`src/rtl/reg_enable_sequencer.sv`:
```
// -----------------------------------------------------------------------------
// reg_enable_sequencer
//
// Converts a 5-bit register index into a one-hot 32-bit register-file enable.
// It runs a burst of consecutive indices, ascending or descending with modulo
// wrap, for block load/store and context save/restore. One enable is issued
// per accepted beat. The output index is the exact inverse of the datapath's
// 32-to-5 priority encoder.
//
// Handshake: the beat in dout/cur_idx is live while dout_valid = 1 and stays
// stable until an edge where ready = 1, which accepts it. start is sampled
// only in IDLE and is dropped, not queued, while a burst runs.
//
// Ports:
//   clk         rising-edge clock
//   clr_n       asynchronous active-low reset
//   start       request a burst (sampled only in IDLE)
//   start_idx   first register index of the burst
//   count       burst length minus one
//   dir         0 = ascending, 1 = descending (latched at start)
//   ready       consumer accepts the current beat
//   skip_mask   (only with REG_SKIP_MASK_EN) indices skipped without a beat
//   dout        one-hot enable, all zero when no beat is live
//   dout_valid  dout holds a live beat
//   cur_idx     index of the current (or last) beat
//   busy        burst in progress
//   done        one-cycle pulse after the final beat is accepted
//   dbg_state   FSM state for observation (0 = IDLE, 1 = RUN)
//
// Optional feature macro: REG_SKIP_MASK_EN
//   Defined   : adds skip_mask. A masked index shows no beat and advances
//               without waiting for ready.
//   Undefined : every index in the burst produces a beat.
//
// N_OUT must equal 2**IDX_W.
// -----------------------------------------------------------------------------
module reg_enable_sequencer #(
   parameter int N_OUT = 32,
   parameter int IDX_W = 5
) (
   input  logic             clk,
   input  logic             clr_n,
   input  logic             start,
   input  logic [IDX_W-1:0] start_idx,
   input  logic [IDX_W-1:0] count,
   input  logic             dir,
   input  logic             ready,
`ifdef REG_SKIP_MASK_EN
   input  logic [N_OUT-1:0] skip_mask,
`endif
   output logic [N_OUT-1:0] dout,
   output logic             dout_valid,
   output logic [IDX_W-1:0] cur_idx,
   output logic             busy,
   output logic             done,
   output logic             dbg_state
);

   typedef enum logic {
      IDLE = 1'b0,
      RUN  = 1'b1
   } state_t;

   state_t           state_q, state_d;
   logic [IDX_W-1:0] idx_q,   idx_d;
   logic [IDX_W-1:0] rem_q,   rem_d;
   logic             dir_q,   dir_d;
   logic             done_q,  done_d;
   logic [N_OUT-1:0] dout_q,  dout_d;

   logic             skip_hit;
   logic             advance;

`ifdef REG_SKIP_MASK_EN
   // The mask is a quasi-static configuration input. It is applied to the
   // current index in the same cycle, so this is the only input-to-output path.
   assign skip_hit = (state_q == RUN) && skip_mask[idx_q];
`else
   assign skip_hit = 1'b0;
`endif

   // A masked beat advances without waiting for the consumer.
   assign advance = ready | skip_hit;

   always_ff @(posedge clk or negedge clr_n) begin
      if (!clr_n) begin
         state_q <= IDLE;
         idx_q   <= '0;
         rem_q   <= '0;
         dir_q   <= 1'b0;
         done_q  <= 1'b0;
         dout_q  <= '0;
      end else begin
         state_q <= state_d;
         idx_q   <= idx_d;
         rem_q   <= rem_d;
         dir_q   <= dir_d;
         done_q  <= done_d;
         dout_q  <= dout_d;
      end
   end

   always_comb begin
      state_d = state_q;
      idx_d   = idx_q;
      rem_d   = rem_q;
      dir_d   = dir_q;
      done_d  = 1'b0;

      unique case (state_q)
         IDLE: begin
            if (start) begin
               idx_d   = start_idx;
               rem_d   = count;
               dir_d   = dir;
               state_d = RUN;
            end
         end
         RUN: begin
            if (advance) begin
               if (rem_q == '0) begin
                  // cur_idx keeps the last index after completion.
                  state_d = IDLE;
                  done_d  = 1'b1;
               end else begin
                  // IDX_W-bit arithmetic gives the 31 -> 0 and 0 -> 31 wrap.
                  idx_d = dir_q ? (idx_q - IDX_W'(1)) : (idx_q + IDX_W'(1));
                  rem_d = rem_q - IDX_W'(1);
               end
            end
         end
         default: state_d = IDLE;
      endcase

      // The one-hot enable is decoded ahead of the edge, so dout is a
      // register output and not a decode of the index register.
      dout_d = (state_d == RUN) ? (N_OUT'(1) << idx_d) : '0;
   end

   assign busy       = (state_q == RUN);
   assign dout_valid = busy & ~skip_hit;
   assign dout       = skip_hit ? '0 : dout_q;
   assign cur_idx    = idx_q;
   assign done       = done_q;
   assign dbg_state  = state_q;

endmodule

```
`config.mk`:
```
export PLATFORM = asap7
export DESIGN_NAME = reg_enable_sequencer
export DESIGN_NICKNAME = d
export VERILOG_FILES = /design/src/rtl/reg_enable_sequencer.sv
export SDC_FILE = /design/constraint.sdc
export NUM_CORES = 1
export LEC_CHECK = 0
export BUFFER_PORTS_ARGS = -buffer_cell BUFx4_ASAP7_75t_R
export CORE_AREA = 2.5 2.5 8.2 14
export CORNER = BC
export CTS_CLUSTER_SIZE = 25
export DETAILED_ROUTE_END_ITERATION = 12
export DIE_AREA = 0 0 10.7 16.5
export PLACE_DENSITY = 0.81
export SKIP_LAST_GASP = 1
export SYNTH_ARGS = -nofsm -noshare
export SYNTH_HDL_FRONTEND = slang
export SYNTH_SLANG_ARGS = --single-unit
```
`constraint.sdc`:
```
# times in ps, capacitances in fF
create_clock -name clk -period 325 [get_ports clk]
set_input_delay 48.75 -clock clk [delete_from_list [all_inputs] [get_ports clk]]
set_output_delay 48.75 -clock clk [all_outputs]
set_load 1 [all_outputs]
```
==> results of run 1 <==
stage by stage:
| stage | util [%] | std cells |
|---|---|---|
| 4_1_cts | 70.78 | 418 |
| 2_1_floorplan | - | 283 |
| 3_3_place_gp | 69.09 | 410 |
| 3_5_place_dp | 69.09 | 410 |
| 6_report | 70.78 | 418 |
| 5_1_grt | 70.78 | 418 |
sequential cells by signal, indices dropped and copies added (netlist names):
signal	cells
dout_q	32
done	1
busy	1
dir_q	1
rem_q	5
cur_idx	5
power by group through the flow:
stage                     clock [mW]  combinational (mW)  sequential (mW)
after detailed placement           0               0.660            0.294
after floorplan                    0               0.564            0.288
after global placement             0               0.655            0.293
after global routing           0.155               0.688            0.293
final                          0.146               0.657            0.289
after CTS                      0.147               0.661            0.289
worst max-delay path, delay by kind of cell, from the launching register on:
kind | cells | cell delay, ps
flip-flops | 1 | 57
AND/OR/NAND/NOR | 5 | 165
AO/OA/AOI/OAI | 1 | 31
routing by layer:
metal | vias to the layer above | GRT usage, %
M1 | 887 | -
M2 | 1198 | 6.822
M3 | 113 | 11.91
M4 | 31 | 3.119
M5 | 0 | 1.734
M6 | 0 | 0
M7 | - | 0
cells in the mapped netlist, types with 4 or more instances:
library cell	n	area share, %
INVx1	47	6.0
DFFASRHQNx1	45	50
AND2x2	31	8.0
NOR2x1	23	5.9
AO21x1	9	2.3
NAND2x1	9	2.3
AND3x1	8	2.1
BUFx2	8	1.7
OR2x2	6	1.5
OR4x1	6	1.8
AND4x1	5	1.5
OA211x2	4	1.4
cells by family (layout without fill, tap and decap cells):
family          after synthesis  after routing
flops                        45             45
buf+inv                      61            114
other cells                   1             45
compound gates               30             30
fa+ha+maj                     1              1
simple gates                 99             99
xor+xnor                      2              2
layout make-up:
type	count	share of cell area, %
Sequential cell	45	38.77
Multi-Input combinational cell	132	30.85
Timing Repair Buffer	57	13.15
Tap cell	82	5.434
Inverter	49	4.937
Tie cell	45	4.473
Clock buffer	8	2.386
final timing paths:
check	to	slack, ps	cells after the start
min in group clk	done	24	2
setup / recovery	dout_q[12]	53	6
hold / removal	cur_idx[4]	13	1
setup reg to reg	dout_q[12]	53	6
max in group asynchronous	rem_q[3]	281	1
hold reg to reg	rem_q[3]	45	1
==> out/qor.csv, run 1 <==
stage,metric,value,unit
clocking,clock_sinks,45,
floorplan,rows,41,
clocking,cts-root-buf,BUFx4,
floorplan,die-area,176.6,µm²
synth,ys_types,34,
clocking,postCtsHoldBufs,0,
critical_path,crit_required,353,ps
clocking,clk_path_buf_depth,2,
placed_design,gp_congestion,0.5520,
power_and_ir_drop,p_seq_share,26.5,%
floorplan,die_x,10.70,µm
detailed_routing,finalWirelength,694,µm
layout,seqCellArea,17.06,µm²
status,status,completed,
global_routing,grtUsageTotal,4.908,%
sta,hold_viol_final,0,
synth,synth_comb_area_leader,simple AND/OR/NAND/NOR gates,
clocking,cts_tree,built,
critical_path,end_kind,register,
global_routing,grt_max_degree,46,
power_and_ir_drop,p_clk_share,13.4,%
power_and_ir_drop,comb_power_share,60.1,%
sta,setup_tns,0,ps
clocking,post_cts_resized,0,
detailed_routing,routed.top_layer,M5,
floorplan,die_height,16.50,µm
placed_design,port-buffer-count,55,
global_routing,grt_pass1_wl,1087,µm
global_routing,grt_pass1_vias,2214,
detailed_routing,ant_nets,0,
power_and_ir_drop,p_sw,0.4711,mW
power_and_ir_drop,powerDensity,24820,nW/µm²
critical_path,path_cells,"AND5x2, NOR2x2, OA211x2, OR4x1, OR2x2, NOR2x1",
power_and_ir_drop,internal-power,0.6210,mW
detailed_routing,vias,2229,
sta,fin_ws,53.21,ps
clocking,path_clk_slew,20,ps
synth,ys_ff_latch,45,
layout,fill_cells,374,
synth,synth_xor_area_share,0.9430,%
critical_path,start_kind,register,
synth,synthAdderAreaFrac,0.6001,%
min_path,hp-class,in2async,
layout,design_area,44.00,µm²
synth,seq_area_frac_synth,50.15,%
layout,nets,351,
clocking,cts_buffers,5,
run,cap_violations,0,
synth,synth-async-reset-ratio,100.0,%
sta,timing.final.crit_share,83.63,%
floorplan,io_pins,56,
power_and_ir_drop,p_leak,21.82,nW
critical_path,cpMaxStageDelayCell,OR4x1,
critical_path,max_stage_delay,67,ps
placed_design,placed_area,42.95,µm²
sta,final.min_clock_period,271.8,ps
sta,timing.fmax,3679,MHz
detailed_routing,via_per_inst,5.333,
detailed_routing,drtIter0Drc,36,
synth,synth-main-ff-cell,DFFASRHQNx1,
detailed_routing,wl_m2,168,µm
power_and_ir_drop,p_total,1.092,mW
synth,netlist_instances,239,
layout,multiInputGateArea,13.57,µm²
critical_path,worstReg2RegStart,rem_q[0],
sta,final_max_slew_viol_count,0,
synth,synthSimpleGateAreaFrac,27.60,%
clocking,cts_setup_buffers,0,
detailed_routing,dr.pass1.iters,3,
layout,area_delta_synth_final,29.36,%
placed_design,dpl_worst_slack,58.31,ps
placed_design,dp_hpwl,595.7,µm
sta,worstMarginPinSlew,116.5,ps
sta,rsz0062_at_grt,false,
sta,finClkSkew,3.710,ps
synth,yosys_warnings,1,
detailed_routing,wire_per_inst,1.660,µm
critical_path,crit_path_start,rem_q[0],
layout,mostFrequentLayoutCells,"BUFx4 (60), INVx1 (47), DFFASRHQNx1 (45), TIEHIx1 (45), AND2x2 (31)",
detailed_routing,m3_length,410,µm
power_and_ir_drop,p_sw_share,43.14,%
clocking,htreeDepth,2,
global_routing,grt_overflow_total,0,
synth,synth_area,34.02,µm²
critical_path,cp_data_arrival_time,299,ps
layout,drive_gt1_share,36.31,%
critical_path,cp_max_fo,18,
clocking,clock_latency,43,ps
layout,antenna_cells,0,
detailed_routing,drc_errors,0,
synth,syn_area_per_cell,0.1423,µm²
floorplan,start_util,54.71,%
sta,finalSetupViolations,0,
synth,synth_compound_area_share,10.76,%
sta,timing.hold.ws,12.70,ps
layout,final_common_cell,BUFx4,
power_and_ir_drop,ir_drop,11590,µV
critical_path,criticalPathCategory,reg2reg,
floorplan,coreArea,62.17,µm²
detailed_routing,wl_m4,81,µm
sta,slew_headroom,63.58,%
No activity file was read; power rests on OpenSTA's default activity.
==> run 2, diff against run 1 <==
ABC_AREA = 1   (was default)
CORE_AREA = 2.5 2.5 8.4 14.3   (was 2.5 2.5 8.2 14)
DIE_AREA = 0 0 10.9 16.8   (was 0 0 10.7 16.5)
clock period = 280 ps   (was 325 ps; I/O delays follow)
==> out/qor.csv, run 2 <==
stage,metric,value,unit
sta,final_max_slew_viol_count,0,
placed_design,gp_congestion,0.5525,
placed_design,port-buffer-count,55,
detailed_routing,m3_length,387,µm
detailed_routing,wire_per_inst,1.530,µm
detailed_routing,drc_errors,0,
clocking,cts-root-buf,BUFx4,
sta,timing.hold.ws,4.065,ps
synth,ys_types,30,
layout,design_area,47.39,µm²
layout,area_delta_synth_final,29.58,%
clocking,cts_setup_buffers,0,
synth,yosys-top-cells-area,"DFFASRHQNx1 (47%), NOR2x1 (9.6%), NAND3x1 (7.9%)",
global_routing,grtUsageTotal,4.689,%
sta,final.min_clock_period,255.8,ps
clocking,post_cts_resized,0,
synth,synth_common_cells,"INVx1 (55), DFFASRHQNx1 (45), NOR2x1 (40)",
floorplan,start_util,55.29,%
detailed_routing,dr.pass1.iters,2,
floorplan,coreArea,66.13,µm²
placed_design,place_inst,435,
layout,fill_cells,353,
layout,drive_gt1_share,26.46,%
floorplan,die-area,183.1,µm²
sta,timing.fmax,3909,MHz
synth,synth-async-reset-ratio,100.0,%
min_path,hp-class,in2async,
critical_path,cp_data_arrival_time,289,ps
layout,nets,374,
power_and_ir_drop,p_total,1.522,mW
global_routing,grt_pass1_wl,1092,µm
clocking,cts_buffers,5,
synth,yosysTopAreaCellShare,46.65,%
critical_path,crit_required,314,ps
clocking,path_clk_slew,20,ps
detailed_routing,finalWirelength,678,µm
critical_path,start_kind,register,
layout,stdcell_count,443,
floorplan,die_x,10.90,µm
synth,synth_area,36.57,µm²
placed_design,placed_area,46.34,µm²
floorplan,die_height,16.80,µm
layout,final_core_util,71.65,%
floorplan,rows,42,
sta,setup_tns,0,ps
sta,fin_ws,24.21,ps
synth,syn_area_per_cell,0.1440,µm²
clocking,htreeDepth,2,
clocking,postCtsHoldBufs,0,
floorplan,io_pins,56,
power_and_ir_drop,p_leak,22.61,nW
global_routing,grt_pass1_vias,2251,
detailed_routing,vias,2201,
detailed_routing,ant_nets,0,
placed_design,dpl_worst_slack,30.63,ps
detailed_routing,drtIter0Drc,22,
clocking,cts_tree,built,
synth,synth-main-ff-cell,DFFASRHQNx1,
global_routing,grt_max_degree,46,
layout,top_register,dout_q,
power_and_ir_drop,powerDensity,32130,nW/µm²
critical_path,cp_max_fo,9,
sta,worstMarginPinSlew,114.9,ps
sta,hold_viol_final,0,
clocking,clock_latency,43,ps
synth,synth.most_common_cell,INVx1,
placed_design,dp_hpwl,609.7,µm
layout,final_common_cell,BUFx4,
global_routing,grt_overflow_total,0,
detailed_routing,via_per_inst,4.968,
detailed_routing,wl_m4,76,µm
clocking,clk_path_buf_depth,2,
critical_path,end_kind,register,
layout,mostFrequentLayoutCells,"BUFx4 (60), INVx1 (55), DFFASRHQNx1 (45), TIEHIx1 (45), NOR2x1 (40)",
synth,synth_area_leader_cell,DFFASRHQNx1,
detailed_routing,wl_m2,171,µm
sta,rsz0062_at_grt,false,
layout,antenna_cells,0,
sta,finClkSkew,4.345,ps
status,status,completed,
synth,yosys_warnings,1,
sta,finalSetupViolations,0,
sta,slew_headroom,64.08,%
synth,netlist_instances,254,
critical_path,criticalPathCategory,reg2reg,
synth,seq_area_frac_synth,46.65,%
power_and_ir_drop,ir_drop,18710,µV
synth,ys_ff_latch,45,
sta,timing.final.crit_share,91.36,%
run,cap_violations,0,
layout,largest_reg_flops,32,
clocking,clock_sinks,45,
-- run 2: path summary, 6_finish.rpt --
| path | start | endpoint | slack [ps] | depth (start not counted) |
|---|---|---|---|---|
| min reg2reg | rem_q[1] | rem_q[1] | 46 | 1 |
| min in group clk | count[3] | rem_q[3] | 18 | 3 |
| max | rem_q[0] | dout_q[4] | 24 | 11 |
| max reg2reg | rem_q[0] | dout_q[4] | 24 | 11 |
| min | clr_n | cur_idx[4] | 4 | 1 |
| max in group asynchronous | clr_n | dout_q[1] | 245 | 1 |
-- run 2: final cells by class --
class | count | area [µm²] | area share (%)
flip-flops and latches | 45 | 17.06 | 36.00
multi-input cells | 140 | 15.88 | 33.51
repair buffers | 61 | 6.138 | 12.95
inverters | 60 | 2.843 | 6.000
well taps | 84 | 2.449 | 5.169
tie cells | 45 | 1.968 | 4.154
clock buffers | 8 | 1.050 | 2.215
-- run 2: kinds of logic (layout without fill, tap and decap cells) --
| kind of cell | Yosys count | in the layout | synth area share (%) |
|---|---|---|---|
| AND/OR/NAND/NOR | 96 | 96 | 29.07 |
| buffers and inverters | 68 | 129 | 9.809 |
| flip-flops | 45 | 45 | 46.65 |
| XOR/XNOR | 5 | 5 | 2.193 |
| adder cells (fa/ha/maj) | 1 | 1 | 0.5582 |
| AO/OA/AOI/OAI | 38 | 38 | 11.60 |
| other | 1 | 45 | 0.1196 |
-- run 2: worst max-delay path, stage by stage, from the launching register on --
cell         delay [ps]
DFFASRHQNx1          55
NAND2x2              20
NOR2x2               13
NAND2x2              13
OAI21x1              22
NAND2x2              27
INVx3                12
AOI21x1              10
BUFx3                29
INVx11               12
NAND3x1              19
NOR2x1               10
-- run 2: power breakdown --
group          leakage [nW]  switching, mW  internal, mW
clock                 0.881         0.0721        0.0953
sequential             4.74         0.0602         0.311
combinational          17.0          0.613         0.371
total                  22.6          0.745         0.777
-- run 2: per-layer routing --
layer	vias up	part of all wire (%)	global-route usage (%)
M5	2	6.2	2.234
M1	927	-	-
M6	0	0	0
M7	-	0	0
M4	33	11	2.890
M2	1130	25	6.350
M3	109	57	11.18
